This design was run with modified .lib files in place of the original ASAP7 PDK's. Gate delays, capacitances and power were changed (see the excerpt below), so these are not the results of the original ASAP7. The PDK's .lef, .gds and wire RC files are unchanged.

`config.mk`:
```
export PLATFORM = asap7
export DESIGN_NAME = imem_arbiter
export DESIGN_NICKNAME = d
export VERILOG_FILES = /design/src/rtl/imem_arbiter.sv
export SDC_FILE = /design/constraint.sdc
export NUM_CORES = 1
export LEC_CHECK = 0
export CELL_PAD_IN_SITES_DETAIL_PLACEMENT = 0
export CELL_PAD_IN_SITES_GLOBAL_PLACEMENT = 2
export CORE_UTILIZATION = 38
export CORNER = TC
export CTS_CLUSTER_SIZE = 12
export DETAILED_ROUTE_END_ITERATION = 8
export DONT_BUFFER_PORTS = 1
export PLACE_DENSITY = 0.81
export SKIP_CTS_REPAIR_TIMING = 1
export SLEW_MARGIN = 10
export SYNTH_ARGS = -nofsm -noshare
export SYNTH_HDL_FRONTEND = slang
export SYNTH_SLANG_ARGS = --single-unit
export TC_NLDM_LIB_FILES = /design/modified/asap7sc7p5t_AO_RVT_TT_nldm_211120.lib /design/modified/asap7sc7p5t_INVBUF_RVT_TT_nldm_220122.lib /design/modified/asap7sc7p5t_OA_RVT_TT_nldm_211120.lib /design/modified/asap7sc7p5t_SIMPLE_RVT_TT_nldm_211120.lib /design/modified/asap7sc7p5t_SEQ_RVT_TT_nldm_220123.lib
```
`constraint.sdc`:
```
# times in ps, capacitances in fF
create_clock -name clk -period 210 [get_ports clk]
set_input_delay 10.5 -clock clk [delete_from_list [all_inputs] [get_ports clk]]
set_output_delay 10.5 -clock clk [all_outputs]
set_load 10 [all_outputs]
```
`src/rtl/imem_arbiter.sv`:
```
// rtl/imem_arbiter.sv - two-port instruction-memory arbiter with debug starvation guard (optional IMEM_ARB_ALIGN_CHK_EN)
module imem_arbiter #(
  parameter int unsigned STARVE_LIMIT = 4
) (
  input  logic        clk,
  input  logic        reset_n,
  input  logic        f_req,
  input  logic [31:0] f_addr,
  output logic        f_gnt,
  output logic        f_rvalid,
  output logic [31:0] f_rdata,
  input  logic        d_req,
  input  logic [31:0] d_addr,
  output logic        d_gnt,
  output logic        d_rvalid,
  output logic [31:0] d_rdata,
  output logic [31:0] imem_a,
  input  logic [31:0] imem_rd,
  output logic        align_err
);

  typedef enum logic {
    FETCH_PRI = 1'b0,
    DBG_FORCE = 1'b1
  } state_t;

  localparam logic [3:0] LP_LIMIT = 4'(STARVE_LIMIT);

  state_t      r_state;
  state_t      w_state_nxt;
  logic [3:0]  r_starve_cnt;
  logic [3:0]  w_starve_nxt;
  logic        r_f_rvalid;
  logic        r_d_rvalid;
  logic [31:0] r_f_rdata;
  logic [31:0] r_d_rdata;
  logic        w_f_gnt;
  logic        w_d_gnt;
  logic [31:0] w_gnt_addr;

  // Grant selection, starvation counter and next state; grants are masked while in reset
  always_comb begin
    w_f_gnt      = 1'b0;
    w_d_gnt      = 1'b0;
    w_starve_nxt = r_starve_cnt;
    w_state_nxt  = r_state;
    if (reset_n) begin
      case (r_state)
        FETCH_PRI: begin
          if (f_req)      w_f_gnt = 1'b1;
          else if (d_req) w_d_gnt = 1'b1;
        end
        DBG_FORCE: begin
          if (d_req)      w_d_gnt = 1'b1;
          else if (f_req) w_f_gnt = 1'b1;
        end
        default: ;
      endcase
    end
    if (!d_req || w_d_gnt)          w_starve_nxt = 4'd0;
    else if (r_starve_cnt != 4'hF)  w_starve_nxt = r_starve_cnt + 4'd1;
    case (r_state)
      FETCH_PRI: if (w_starve_nxt >= LP_LIMIT) w_state_nxt = DBG_FORCE;
      DBG_FORCE: if (w_d_gnt || !d_req)        w_state_nxt = FETCH_PRI;
      default:   w_state_nxt = FETCH_PRI;
    endcase
  end

  assign f_gnt      = w_f_gnt;
  assign d_gnt      = w_d_gnt;
  // With no grant the fetch address is presented so the memory sees a stable address
  assign w_gnt_addr = w_d_gnt ? d_addr : f_addr;

`ifdef IMEM_ARB_ALIGN_CHK_EN
  logic r_align_err;
  assign imem_a = {w_gnt_addr[31:2], 2'b00};

  // Misalignment flag travels with the response pulse and is clear otherwise
  always_ff @(posedge clk or negedge reset_n) begin
    if (!reset_n) r_align_err <= 1'b0;
    else          r_align_err <= (w_f_gnt || w_d_gnt) && (w_gnt_addr[1:0] != 2'b00);
  end
  assign align_err = r_align_err;
`else
  assign imem_a    = w_gnt_addr;
  assign align_err = 1'b0;
`endif

  // FSM state and starvation counter
  always_ff @(posedge clk or negedge reset_n) begin
    if (!reset_n) begin
      r_state      <= FETCH_PRI;
      r_starve_cnt <= 4'd0;
    end else begin
      r_state      <= w_state_nxt;
      r_starve_cnt <= w_starve_nxt;
    end
  end

  // One-cycle read response; data holds between pulses, reset drops any pending response
  always_ff @(posedge clk or negedge reset_n) begin
    if (!reset_n) begin
      r_f_rvalid <= 1'b0;
      r_d_rvalid <= 1'b0;
      r_f_rdata  <= 32'd0;
      r_d_rdata  <= 32'd0;
    end else begin
      r_f_rvalid <= w_f_gnt;
      r_d_rvalid <= w_d_gnt;
      if (w_f_gnt) r_f_rdata <= imem_rd;
      if (w_d_gnt) r_d_rdata <= imem_rd;
    end
  end

  assign f_rvalid = r_f_rvalid;
  assign d_rvalid = r_d_rvalid;
  assign f_rdata  = r_f_rdata;
  assign d_rdata  = r_d_rdata;

endmodule

```
`asap7_excerpts/config.mk`:
```
# Excerpt of asap7/config.mk
# The design's config.mk overrides what is set with ?=.
export DONT_USE_CELLS          = *x1p*_ASAP7* *xp*_ASAP7*
export DONT_USE_CELLS          += SDF* ICG*
export IO_PLACER_H             ?= M4
export IO_PLACER_V             ?= M5
export PLACE_DENSITY ?= 0.60
export MIN_ROUTING_LAYER       ?= M2
export MIN_CLK_ROUTING_LAYER   ?= M4
export MAX_ROUTING_LAYER       ?= M7
```
`asap7_excerpts/tech.lef`:
```
# Excerpt of asap7/lef/asap7_tech_1x_201209.lef
LAYER M2
  TYPE ROUTING ;
  DIRECTION HORIZONTAL ;
  WIDTH 0.018 ;
  PITCH 0.045 0.036 ;
END M2
LAYER M3
  TYPE ROUTING ;
  DIRECTION VERTICAL ;
  PITCH 0.036 ;
  WIDTH 0.018 ;
END M3
LAYER M4
  TYPE ROUTING ;
  DIRECTION HORIZONTAL ;
  PITCH 0.048 ;
  WIDTH 0.024 ;
END M4
LAYER M5
  TYPE ROUTING ;
  DIRECTION VERTICAL ;
  PITCH 0.048 ;
  WIDTH 0.024 ;
END M5
LAYER M6
  TYPE ROUTING ;
  DIRECTION HORIZONTAL ;
  PITCH 0.064 ;
  WIDTH 0.032 ;
END M6
LAYER M7
  TYPE ROUTING ;
  DIRECTION VERTICAL ;
  PITCH 0.064 ;
  WIDTH 0.032 ;
  TYPE ROUTING ;
  DIRECTION VERTICAL ;
END M7
# Excerpt of asap7/lef/asap7sc7p5t_28_R_1x_220121a.lef
SITE asap7sc7p5t
  CLASS CORE ;
  SIZE 0.054 BY 0.270 ;
END asap7sc7p5t
```
`asap7_excerpts/setRC.tcl`:
```
# Excerpt of asap7/setRC.tcl
# Resistance in kohm and capacitance in fF, per um of wire. Final timing uses extracted values instead.
set_layer_rc -layer M2 -resistance 4.62311E-02 -capacitance 1.84542E-01
set_layer_rc -layer M3 -resistance 3.63251E-02 -capacitance 1.53955E-01
set_layer_rc -layer M4 -resistance 2.03083E-02 -capacitance 1.89434E-01
set_layer_rc -layer M5 -resistance 1.93005E-02 -capacitance 1.71593E-01
set_layer_rc -layer M6 -resistance 1.18619E-02 -capacitance 1.76146E-01
set_layer_rc -layer M7 -resistance 1.25311E-02 -capacitance 1.47030E-01
set_wire_rc -signal -resistance 3.23151E-02 -capacitance 1.73323E-01
set_wire_rc -clock -resistance 5.13971E-02 -capacitance 1.44549E-01
```
`asap7_excerpts/modified/cells.lib`:
```
/* Modified .lib (not the original ASAP7 values) */
/* An excerpt, not the whole library; the values are the modified ones that the flow read. Cells:
   for some kinds of gate, the type with the most instances after synthesis of the first run. Some
   cells of the worst setup path after synthesis of the first run are included. Some of that path's
   arcs have their delay table, with only the index points near the path's slews and loads. The
   other tables are samples, cut to their first index points. Units and nominal conditions, the same
   in each file, are given once. Everything else is left out. */
/* /design/modified/asap7sc7p5t_AO_RVT_TT_nldm_211120.lib (modified) */
library (asap7sc7p5t_AO_RVT_TT_nldm_211120) {
  delay_model : table_lookup;
  capacitive_load_unit (1,ff);
  leakage_power_unit : "1pW";
  time_unit : "1ps";
  voltage_unit : "1V";
  nom_voltage : 0.7;
  lu_table_template (delay_template_7x7_x1) {
    variable_1 : input_net_transition;
    variable_2 : total_output_net_capacitance;
  }
  power_lut_template (power_template_7x7_x1) {
    variable_1 : input_transition_time;
    variable_2 : total_output_net_capacitance;
  }
  cell (AO21x2_ASAP7_75t_R) {
    area : 0.10206;
    leakage_power () {
      value : 133.236;
    }
    pin (Y) {
      direction : output;
      function : "(A1 * A2) + (B)";
      max_capacitance : 92.16;
      timing () {
        related_pin : "A1";
        timing_sense : positive_unate;
        timing_type : combinational;
        cell_rise (delay_template_7x7_x1) {
          index_1 ("5, 10");
          index_2 ("1.44, 2.88, 5.76");
          values ( \
            "15.8217, 18.6763, 23.6325", \
            "16.7155, 19.5651, 24.5219" \
          );
        }
      }
      internal_power () {
        related_pin : "B";
        when : "(!A1 * !A2)";
        rise_power (power_template_7x7_x1) {
          index_1 ("5, 10, 20");
          index_2 ("1.44, 2.88");
          values ( \
            "0.283915, 0.298049", \
            "0.27786, 0.291332", \
            "0.267842, 0.276975" \
          );
        }
      }
    }
    pin (A1) {
      direction : input;
      capacitance : 0.461761;
    }
    pin (A2) {
      direction : input;
      capacitance : 0.474594;
    }
    pin (B) {
      direction : input;
      capacitance : 0.47513;
    }
  }
}
/* /design/modified/asap7sc7p5t_INVBUF_RVT_TT_nldm_220122.lib (modified) */
library (asap7sc7p5t_INVBUF_RVT_TT_nldm_211120) {
  lu_table_template (delay_template_7x7_x1) {
    variable_1 : input_net_transition;
    variable_2 : total_output_net_capacitance;
  }
  cell (BUFx2_ASAP7_75t_R) {
    area : 0.0729;
    leakage_power () {
      value : 95.4982;
    }
    pin (Y) {
      direction : output;
      function : "A";
      max_capacitance : 92.16;
    }
    pin (A) {
      direction : input;
      capacitance : 0.523593;
    }
  }
  cell (BUFx6f_ASAP7_75t_R) {
    area : 0.1458;
    pin (Y) {
      direction : output;
      function : "A";
      max_capacitance : 184.32;
      timing () {
        related_pin : "A";
        timing_sense : positive_unate;
        timing_type : combinational;
        cell_fall (delay_template_7x7_x1) {
          index_1 ("5, 10, 20, 40");
          index_2 ("2.88, 5.76, 11.52, 23.04");
          values ( \
            "15.8558, 18.1043, 21.8641, 28.5753", \
            "17.6858, 19.9362, 23.7036, 30.4251", \
            "21.2604, 23.4789, 27.2467, 33.9522", \
            "27.2737, 29.6023, 33.501, 40.2615" \
          );
        }
      }
    }
    pin (A) {
      direction : input;
      capacitance : 1.17881;
    }
  }
  cell (INVx1_ASAP7_75t_R) {
    area : 0.04374;
    leakage_power () {
      value : 42.4618;
    }
    pin (Y) {
      direction : output;
      function : "!A";
      max_capacitance : 46.08;
      timing () {
        related_pin : "A";
        timing_sense : negative_unate;
        timing_type : combinational;
        cell_rise (delay_template_7x7_x1) {
          index_1 ("10, 20");
          index_2 ("2.88, 5.76, 11.52");
          values ( \
            "13.8503, 22.9904, 41.1532", \
            "16.9317, 25.966, 44.0334" \
          );
        }
      }
    }
    pin (A) {
      direction : input;
      capacitance : 0.551736;
    }
  }
}
/* /design/modified/asap7sc7p5t_OA_RVT_TT_nldm_211120.lib (modified) */
library (asap7sc7p5t_OA_RVT_TT_nldm_211120) {
  lu_table_template (delay_template_7x7_x1) {
    variable_1 : input_net_transition;
    variable_2 : total_output_net_capacitance;
  }
  cell (OA211x2_ASAP7_75t_R) {
    area : 0.11664;
    leakage_power () {
      value : 79.223;
    }
    pin (Y) {
      direction : output;
      function : "(A1 * B * C) + (A2 * B * C)";
      max_capacitance : 92.16;
      timing () {
        related_pin : "A1";
        timing_sense : positive_unate;
        timing_type : combinational;
        cell_rise (delay_template_7x7_x1) {
          index_1 ("5, 10");
          index_2 ("1.44, 2.88");
          values ( \
            "19.7974, 22.948", \
            "20.8577, 24.0124" \
          );
        }
      }
    }
    pin (A1) {
      direction : input;
      capacitance : 0.409997;
    }
    pin (A2) {
      direction : input;
      capacitance : 0.434203;
    }
    pin (B) {
      direction : input;
      capacitance : 0.330802;
    }
    pin (C) {
      direction : input;
      capacitance : 0.339741;
    }
  }
}
/* /design/modified/asap7sc7p5t_SIMPLE_RVT_TT_nldm_211120.lib (modified) */
library (asap7sc7p5t_SIMPLE_RVT_TT_nldm_211120) {
  lu_table_template (delay_template_7x7_x1) {
    variable_1 : input_net_transition;
    variable_2 : total_output_net_capacitance;
  }
  power_lut_template (power_template_7x7_x1) {
    variable_1 : input_transition_time;
    variable_2 : total_output_net_capacitance;
  }
  cell (AND3x1_ASAP7_75t_R) {
    area : 0.08748;
    leakage_power () {
      value : 71.5396;
    }
    pin (Y) {
      direction : output;
      function : "(A * B * C)";
      max_capacitance : 46.08;
      timing () {
        related_pin : "A";
        timing_sense : positive_unate;
        timing_type : combinational;
        cell_rise (delay_template_7x7_x1) {
          index_1 ("5, 10");
          index_2 ("0.72, 1.44, 2.88");
          values ( \
            "18.8368, 22.0896, 27.6526", \
            "19.9511, 23.2447, 28.7438" \
          );
        }
      }
      internal_power () {
        related_pin : "C";
        rise_power (power_template_7x7_x1) {
          index_1 ("5, 10, 20");
          index_2 ("0.72, 1.44, 2.88");
          values ( \
            "0.133648, 0.139478, 0.145744", \
            "0.129253, 0.134816, 0.14112", \
            "0.122774, 0.127821, 0.130952" \
          );
        }
      }
    }
    pin (A) {
      direction : input;
      capacitance : 0.430521;
    }
    pin (B) {
      direction : input;
      capacitance : 0.403701;
    }
    pin (C) {
      direction : input;
      capacitance : 0.403172;
    }
  }
  cell (NAND2x2_ASAP7_75t_R) {
    area : 0.1458;
    leakage_power () {
      value : 83.9367;
    }
    pin (Y) {
      direction : output;
      function : "(!A) + (!B)";
      max_capacitance : 92.16;
      timing () {
        related_pin : "A";
        timing_sense : negative_unate;
        timing_type : combinational;
        cell_rise (delay_template_7x7_x1) {
          index_1 ("40, 80");
          index_2 ("2.88, 5.76, 11.52");
          values ( \
            "19.7211, 25.0272, 34.1007", \
            "27.0514, 34.2001, 45.4875" \
          );
        }
      }
    }
    pin (A) {
      direction : input;
      capacitance : 1.28777;
    }
    pin (B) {
      direction : input;
      capacitance : 1.36648;
    }
  }
  cell (NOR2x1_ASAP7_75t_R) {
    area : 0.08748;
    leakage_power () {
      value : 57.444;
    }
    pin (Y) {
      direction : output;
      function : "(!A * !B)";
      max_capacitance : 46.08;
      timing () {
        related_pin : "A";
        timing_sense : negative_unate;
        timing_type : combinational;
        cell_rise (delay_template_7x7_x1) {
          index_1 ("5, 10, 20");
          index_2 ("0.72, 1.44, 2.88");
          values ( \
            "7.78677, 10.1407, 14.778", \
            "9.04829, 11.4208, 16.0822", \
            "11.0512, 13.6912, 18.3776" \
          );
        }
      }
    }
    pin (A) {
      direction : input;
      capacitance : 0.781061;
    }
    pin (B) {
      direction : input;
      capacitance : 0.7934;
    }
  }
  cell (OR3x1_ASAP7_75t_R) {
    area : 0.08748;
    leakage_power () {
      value : 59.2719;
    }
    pin (Y) {
      direction : output;
      function : "(A) + (B) + (C)";
      max_capacitance : 46.08;
      timing () {
        related_pin : "A";
        timing_sense : positive_unate;
        timing_type : combinational;
        cell_rise (delay_template_7x7_x1) {
          index_1 ("5, 10");
          index_2 ("0.72, 1.44");
          values ( \
            "14.3691, 17.6742", \
            "16.1788, 19.4777" \
          );
        }
      }
    }
    pin (A) {
      direction : input;
      capacitance : 0.532358;
    }
    pin (B) {
      direction : input;
      capacitance : 0.497756;
    }
    pin (C) {
      direction : input;
      capacitance : 0.498013;
    }
  }
  cell (TIEHIx1_ASAP7_75t_R) {
    area : 0.04374;
    leakage_power () {
      value : 0.710235;
    }
    pin (H) {
      direction : output;
      function : "1";
    }
  }
}
/* /design/modified/asap7sc7p5t_SEQ_RVT_TT_nldm_220123.lib (modified) */
library (asap7sc7p5t_SEQ_RVT_TT_nldm_220123) {
  lu_table_template (delay_template_7x7) {
    variable_1 : input_net_transition;
    variable_2 : total_output_net_capacitance;
  }
  power_lut_template (passive_power_template_7x1) {
    variable_1 : input_transition_time;
  }
  cell (DFFASRHQNx1_ASAP7_75t_R) {
    area : 0.37908;
    leakage_power () {
      value : 210.645;
    }
    pin (QN) {
      direction : output;
      function : "IQN";
      max_capacitance : 46.08;
      timing () {
        related_pin : "CLK";
        timing_sense : non_unate;
        timing_type : rising_edge;
        cell_fall (delay_template_7x7) {
          index_1 ("5, 10");
          index_2 ("2.88, 5.76, 11.52");
          values ( \
            "58.478, 70.1614, 88.9662", \
            "59.9825, 71.6658, 90.4748" \
          );
        }
      }
    }
    pin (CLK) {
      direction : input;
      capacitance : 0.328658;
      internal_power () {
        when : "(!D * !RESETN * !SETN * !QN)";
        rise_power (passive_power_template_7x1) {
          index_1 ("5, 10, 20");
          values ( \
            "0.264344, 0.261467, 0.256636" \
          );
        }
      }
    }
    pin (D) {
      direction : input;
      capacitance : 0.398792;
    }
    pin (RESETN) {
      direction : input;
      capacitance : 0.525251;
    }
    pin (SETN) {
      direction : input;
      capacitance : 0.766409;
    }
    ff (IQN,IQNN) {
      clear : "!SETN";
      clocked_on : "CLK";
      next_state : "!D";
      preset : "!RESETN";
    }
  }
}
```
# results with the modified .lib
* Word level (Yosys, flattened, before mapping) *
Index checks and enable logic that the tools add are counted.

storage, ports and cells
  bits in registers = 71
  word-level logic and storage cells = 26

operators by class
  muxes and demuxes = 14
  equal/unequal tests = 1
  bitwise logic cells = 1
  magnitude comparators = 1
  $add $sub $neg = 1
  reductions and logical operators = 2

operator list
  kind                   count
  $mux W32               1
  $mux W1                8
  $mux W4                2
  $pmux W1 S2            3
  $add A4 B1 Y4 const B  1
  $ge A4 B3 Y1 const B   1
  $ne A4 B4 Y1 const B   1
  $logic_not A1 Y1       1
  $logic_or A1 B1 Y1     1
  $not A1 Y1             1

* Longest topological paths before layout *
Gate-level depths: netlist of the first run.

  depth in word-level cells = 9
  gate-level depth with buffers = 5

* Least setup slack after synthesis of the first run *
Ideal clock, no wire load.

  path kind = flip-flop to flip-flop
  start point = register r_state
  end point = register r_d_rvalid (netlist: d_rvalid)
  setup slack = 2.1 ps
  clock period less this slack = 207.9 ps
  buffers on the path = 2
  data arrival time = 177.3 ps
  required time = 179.4 ps
  stages on the path, launching flop included = 6
  cells stage by stage = DFFASRHQNx1 > NAND2x2 > NAND2x2 > BUFx6f > BUFx6f > INVx1

on the way
  longest elaborated chain between the ends = 3

RTL lines
  item                      RTL line  RTL
  start: declaration        29        state_t r_state;
  start signal: assignment  95        r_state <= w_state_nxt;
  $not A1 Y1                --
  $pmux W1 S2 *             48        case (r_state)
  $mux W1 *                 47        if (reset_n) begin
  net d_gnt                 14        output logic d_gnt,
  end signal: assignment    109       r_d_rvalid <= w_d_gnt;
  end: declaration          34        logic r_d_rvalid;

The timed path passes the listed nets; every way through them passes the cells marked *.
A chain may end at the register's enable or synchronous reset.

* Worst setup path in the final report of the first run *
  start point = register r_state
  end point = output port imem_a[7]

on the way
  longest elaborated chain between the ends = 4

RTL lines
  item              RTL line  RTL
  $not A1 Y1        --
  $pmux W1 S2 *     48
  $mux W1 *         47
  $mux W32 *        72        assign w_gnt_addr = w_d_gnt ? d_addr : f_addr;
  end: declaration  17        output logic [31:0] imem_a,

Every way passes the cells marked *; elsewhere a longest branch is shown, timed or not.

* Cells and area after synthesis of the first run, for the excerpt's cell types *
cells by type
  cell type         count  total area (um2)
  DFFASRHQNx1       71     26.915
  INVx1             71     3.106
  AND3x1            62     5.424
  AO21x2            58     5.919
  OA211x2           32     3.732
  BUFx2             13     0.948
  BUFx6f            6      0.875
  NAND2x2           2      0.292
  NOR2x1            2      0.175
  OR3x1             2      0.175
  TIEHIx1           1      0.044
  other types (12)  68     6.926
  total             388    54.529

* Slew, load and delay along the worst setup path after synthesis of the first run *
Ideal clock, no wire load.

start of the path
  path kind = flip-flop to flip-flop
  launch clock arrival = 0.0 ps

arc by arc
  cell type    arc      transitions  input slew (ps)  fanout  output load (fF)  cell delay (ps)  output arrival (ps)
  DFFASRHQNx1  CLK->QN  rise->fall   0.0              8       4.96              65.4             65.4
  NAND2x2      A->Y     fall->rise   44.7             4       4.63              23.9             89.3
  NAND2x2      A->Y     rise->fall   26.8             2       1.70              9.3              98.6
  BUFx6f       A->Y     fall->fall   8.8              10      7.48              20.6             119.3
  BUFx6f       A->Y     fall->fall   13.2             10      4.87              20.4             139.6
  INVx1        A->Y     fall->rise   10.3             2       10.40             37.7             177.3

end of the path
  data arrival time = 177.3 ps
  required time = 179.4 ps
  setup slack = 2.1 ps

# results with the modified .lib
==> flow_metrics.py, run 1 <==
metrics = {
    "outcome": {
        "outcome": "complete, but fails checks",
        "violations": "negative setup slack",
    },
    "worst_setup_path": {
        "crit_fanout": 15,
        "r2r_slack_ps": 6,
        "crit_type": "reg2out",
        "cp-end-kind": "output pin",
        "arrival_ps": 229,
        "cp.required_ps": 200,
        "cp-start-kind": "flip-flop",
    },
    "job": {
        "max-cap-violations": 0,
    },
    "sta": {
        "finalWorstSetupSlack_ps": -29.8,
        "relSlewSlack_pct": 40.8,
        "fmax_mhz": 4170,
        "hold_violations": 0,
        "finalCritPeriodShare_pct": 114,
        "worst_pin_slew_ps": 190,
        "finalSetupViolCount": 34,
        "hold_slack_ps": 4.25,
        "rsz0062_at_grt": "yes",
        "report.final.slew_viol_count": 0,
        "final_period_minus_worst_setup_slack_ps": 240,
        "clock_skew_ps": 2.90,
    },
    "pwr": {
        "power.density_nw_per_um2": 19100,
        "leakage_uw": 0.0388,
        "ir_drop_mv": 4.51,
        "pwr-share-seq_pct": 28.7,
        "power.switching_uw": 530,
        "combPwrFrac_pct": 48.1,
        "power.internal_uw": 870,
        "swShare_pct": 37.8,
        "clkPwrFrac_pct": 23.1,
    },
    "detailed_routing": {
        "wl_per_cell_um": 2.15,
        "wl_um": 1530,
        "ant_nets": 0,
        "wl_m2_um": 528,
        "wl_m3_um": 703,
        "dr.pass1.iters": 4,
        "drt_iter0_drc": 129,
        "via_per_inst": 6.59,
        "vias": 4674,
        "drc": 0,
        "wl_m4_um": 232,
    },
    "yosys": {
        "yosys-top-cells-count": "DFFASRHQNx1 (71), INVx1 (71), AND3x1 (62)",
        "synthFlopType": "DFFASRHQNx1",
        "synth_cells": 388,
        "synth_adder_area_share_pct": 0,
        "synth_area_um2": 54.5,
        "yosysTopAreaCell": "DFFASRHQNx1",
        "synth-simple-area-share_pct": 12.0,
        "synth_comb_area_leader": "compound AO/OA/AOI/OAI gates",
        "synth-xor-area-share_pct": 0,
        "yosysTopAreaCellShare_pct": 49.4,
        "synth_area_leaders": "DFFASRHQNx1 (49%), AO21x2 (11%), AND3x1 (9.9%)",
        "synth_compound_area_share_pct": 26.1,
        "ys_types": 23,
        "synth-warning-count": 1,
        "yosysSeqAreaShare_pct": 49.4,
        "ys_async_sr_fraction_pct": 100,
        "syn_avg_cell_area_um2": 0.141,
        "ys_ff_latch": 71,
    },
    "final_layout": {
        "diodes": 0,
        "fin_nets": 716,
        "drive_above_1_share_pct": 48.0,
        "areaGrowthSynthToFinish_pct": 34.3,
        "num-fill-cells": 714,
    },
    "placement": {
        "port_buffers": 0,
        "hpwl_um": 998,
        "globalplace.congestion": 0.555,
        "dp_slack_ps": 12.0,
    },
    "global_routing": {
        "grt_busiest_layer": "M2",
        "globalRoutem4Util_pct": 5.47,
        "grt_pass1_vias": 3758,
        "grt_pass1_wl_um": 2080,
        "track_usage_pct": 8.57,
        "grtUsagem2_pct": 18.3,
        "grt_start_max_net_pins": 76,
        "overflow": 0,
        "m3_usage_pct": 15.3,
    },
    "clock_network": {
        "numCtsBuffers": 9,
        "cts.sinks": 71,
        "clockBufferDepth": 2,
        "clkTransAtPathRegs_ps": 19,
        "cts_tree": "built",
        "clock_latency_ps": 60,
        "htreeDepth": 3,
        "cts_root_buffer": "BUFx4",
    },
    "floorplan": {
        "die-height_um": 14.0,
        "start_util_pct": 38.5,
        "row_count": 44,
        "fp.dieW_um": 14.0,
        "io_pins": 201,
        "design.core.area_um2": 142,
        "dieArea_um2": 195,
    },
    "hold_path": {
        "holdCritPathClass": "in2reg",
    },
}
power by group through the flow:
stage | registers [uW] | clock network (uW) | logic (uW)
6_report | 402 | 324 | 673
5_1_grt | 405 | 339 | 691
4_1_cts | 402 | 326 | 599
3_5_place_dp | 411 | 0 | 598
3_3_place_gp | 410 | 0 | 597
2_1_floorplan | 409 | 0 | 501
cells by family (layout without fill, tap and decap cells):
family | count (synthesis) | in the layout
buffers and inverters | 105 | 268
other | 2 | 72
AOI/OAI and AO/OA | 139 | 139
and+or+nand+nor | 71 | 71
DFF | 71 | 71
per-layer routing:
layer / share of wire [%] / vias to the layer above
M6: 0 / 0
M2: 35 / 2500
M4: 15 / 87
M1: - / 1683
M3: 46 / 404
M7: 0 / -
M5: 3.9 / 0
worst max-delay path, stage by stage (launching register included):
cell	delay, ps
DFFASRHQNx1	63
NAND2x2	25
BUFx6f	28
AND3x1	22
AO21x2	27
cells in the final DEF (no fill, tap or decap), types with 5 or more instances in the layout:
master and instances:
BUFx6f 8, OA211x2 32, INVx1 69, BUFx3 57, TIEHIx1 71, BUFx4 9, DFFASRHQNx1 71, AND3x1 62
OA21x2 5, AO21x2 58, AO21x1 39, BUFx2 116
layout make-up:
cell class / instances / area (um^2) / share of cell area, %
clock buffer: 15 / 1.57 / 2.15
clock inverter: 1 / 0.0729 / 0.0995
inverter: 71 / 3.13 / 4.28
multi-input combinational: 210 / 20.7 / 28.3
sequential: 71 / 26.9 / 36.8
tap: 88 / 2.57 / 3.50
tie: 72 / 3.15 / 4.30
timing repair buffer: 181 / 15.1 / 20.6
per-stage QoR:
step / setup TNS, ps / instance area (um^2) / utilization (%) / power, uW / instances
after floorplan: 0 / 57.6 / - / 910 / 458
after global placement: 0 / 61.5 / 43.3 / 1010 / 565
after detailed placement: 0 / 61.5 / 43.3 / 1010 / 565
after CTS: -1649 / 63.1 / 44.5 / 1330 / 581
after global routing: -1238 / 73.2 / 51.7 / 1430 / 709
final: -926 / 73.2 / 51.7 / 1400 / 709
worst paths after layout:
kind | end | cells after the start | from
max in group asynchronous | f_rdata[31] | 5 | reset_n
min | d_rdata[27] | 4 | imem_rd[27]
max | imem_a[7] | 4 | r_state
min in group asynchronous | d_rdata[2] | 4 | reset_n
max reg2reg | d_rdata[28] | 6 | r_state
min reg2reg | r_starve_cnt[3] | 1 | r_starve_cnt[3]
flip-flops by register name, indices dropped and copies added (netlist names):
name          cells
r_starve_cnt      4
f_rvalid          1
d_rdata          32
d_rvalid          1
r_state           1
f_rdata          32
(Power assumes the default switching activity.)
==> run 2, diff against run 1 <==
--- a/config.mk
+++ b/config.mk
@@ -9,10 +9,11 @@
 export CELL_PAD_IN_SITES_GLOBAL_PLACEMENT = 2
 export CORE_UTILIZATION = 38
 export CORNER = TC
-export CTS_CLUSTER_SIZE = 12
+export CTS_CLUSTER_SIZE = 40
 export DETAILED_ROUTE_END_ITERATION = 8
 export DONT_BUFFER_PORTS = 1
 export PLACE_DENSITY = 0.81
+export SETUP_SLACK_MARGIN = 10.0
 export SKIP_CTS_REPAIR_TIMING = 1
 export SLEW_MARGIN = 10
 export SYNTH_ARGS = -nofsm -noshare
# results with the modified .lib
==> run 2 against run 1 <==
Effect of this change: the run still ends with negative setup slack unresolved; clock-buffer cell count decreased by 1; sequential share of layout area about the same; core utilization decreased by 0.051 points; register-to-register slack about the same; global-route usage about the same; setup slack got worse by 5.6 ps; design area about the same; worst hold slack got worse by 4.2 ps.
==> flow_metrics.py, run 2 (synthesis gave the netlist of run 1 again) <==
metrics = {
    "worst_setup_path": {
        "cp-end-kind": "output pin",
        "critPathSlowestCell": "DFFASRHQNx1",
        "arrival_ps": 235,
        "crit_type": "reg2out",
        "worst_path_largest_cell_delay_ps": 65,
        "crit_fanout": 36,
        "cp-start-kind": "flip-flop",
        "r2r_cells": 5,
        "path_cells": "NAND2x2 -> BUFx12f -> AND3x1 -> AO21x2",
        "cp.required_ps": 200,
    },
    "final_layout": {
        "fin_nets": 710,
        "final_util_pct": 51.6,
        "postLayoutCellArea_um2": 73.2,
        "layout_commonest_cell": "BUFx2",
        "final_cell_mix": "BUFx2 (116), DFFASRHQNx1 (71), TIEHIx1 (71)",
        "areaGrowthSynthToFinish_pct": 34.2,
        "drive_above_1_share_pct": 47.5,
        "diodes": 0,
    },
    "floorplan": {
        "fp.dieW_um": 14.0,
        "start_util_pct": 38.5,
        "dieArea_um2": 195,
        "row_count": 44,
        "design.core.area_um2": 142,
        "io_pins": 201,
        "die-height_um": 14.0,
    },
    "detailed_routing": {
        "drt_iter0_drc": 143,
        "wl_m4_um": 211,
        "wl_per_cell_um": 2.10,
        "vias": 4651,
        "via_per_inst": 6.62,
        "ant_nets": 0,
        "wl_m3_um": 651,
        "drc": 0,
        "dr.pass1.iters": 4,
        "wl_um": 1480,
        "wl_m2_um": 529,
    },
    "sta": {
        "relSlewSlack_pct": 64.5,
        "finalCritPeriodShare_pct": 117,
        "worst_pin_slew_ps": 114,
        "finalSetupTns_ps": -1103,
        "hold_violations": 0,
        "rsz0062_at_grt": "yes",
        "finalSetupViolCount": 34,
        "hold_slack_ps": 0.0711,
        "clock_skew_ps": 3.19,
        "report.final.slew_viol_count": 0,
        "finalWorstSetupSlack_ps": -35.4,
        "final_period_minus_worst_setup_slack_ps": 245,
        "fmax_mhz": 4080,
    },
    "global_routing": {
        "track_usage_pct": 8.54,
        "grt_pass1_wl_um": 2060,
        "grt_start_max_net_pins": 76,
        "grt_pass1_vias": 3789,
        "overflow": 0,
    },
    "clock_network": {
        "htreeDepth": 3,
        "clockBufferDepth": 2,
        "numCtsBuffers": 9,
        "cts.sinks": 71,
        "clkTransAtPathRegs_ps": 20,
        "clock_latency_ps": 61,
        "cts_tree": "built",
        "cts_root_buffer": "BUFx4",
    },
    "placement": {
        "port_buffers": 0,
        "place_area_um2": 61.0,
        "hpwl_um": 962,
        "globalplace.congestion": 0.547,
    },
    "hold_path": {
        "holdCritPathClass": "in2async",
    },
    "outcome": {
        "violations": "negative setup slack",
        "outcome": "complete, but fails checks",
    },
    "pwr": {
        "power.density_nw_per_um2": 19100,
        "ir_drop_mv": 4.04,
        "leakage_uw": 0.0393,
        "power_uw": 1400,
    },
    "job": {
        "max-cap-violations": 0,
    },
}
==> run 2: cell count changes in the layout (fill, tap and decap cells not counted), sizes merged <==
cell,before,now
BUF,196,189
INV,72,73
==> run 2: power by group <==
part	total (uW)	internal [uW]	switching [uW]	leakage, uW
Combinational	660	264	396	0.0290
Clock	339	221	119	0.00152
Sequential	402	386	16.5	0.00872
Total	1400	870	531	0.0393
==> run 2: layout make-up <==
cell class | instances | area (um^2)
Tap cell | 88 | 2.57
Timing Repair Buffer | 175 | 14.9
Fill cell | 732 | 68.6
Sequential cell | 71 | 26.9
Clock inverter | 2 | 0.160
Tie cell | 72 | 3.15
Clock buffer | 14 | 1.59
Inverter | 71 | 3.18
Multi-Input combinational cell | 210 | 20.7
==> run 2: worst paths after layout <==
| path | start | endpoint | slack [ps] |
|---|---|---|---|
| setup reg to reg | r_state | f_rdata[6] | 7 |
| min in group clk | reset_n | r_state | 2 |
| setup / recovery | r_state | imem_a[28] | -35 |
| max in group asynchronous | reset_n | f_rdata[7] | 168 |
| hold reg to reg | r_starve_cnt[3] | r_starve_cnt[3] | 54 |
| hold / removal | reset_n | d_rdata[23] | 0.07 |
==> run 2: worst max-delay path: cells and delay by family (launching register included) <==
family          cells  cell delay [ps]
flops               1               65
simple gates        2               46
compound gates      1               28
buf+inv             1               25
==> run 2: through the flow <==
stage / cells / worst slack (ps)
floorplan: 458 / 23.0
global placement: 558 / 24.6
detailed placement: 558 / 22.2
CTS: 574 / -48.4
global route: 703 / -44.8
finish: 703 / -35.4
==> run 2: layer usage <==
| layer | vias to the layer above | share of wire, % | global-route usage [%] |
|---|---|---|---|
| M4 | 95 | 14 | 5.13 |
| M1 | 1671 | - | - |
| M6 | 0 | 0 | 0 |
| M2 | 2474 | 36 | 17.8 |
| M3 | 411 | 44 | 15.2 |
| M7 | - | 0 | 0 |
| M5 | 0 | 5.6 | 4.18 |
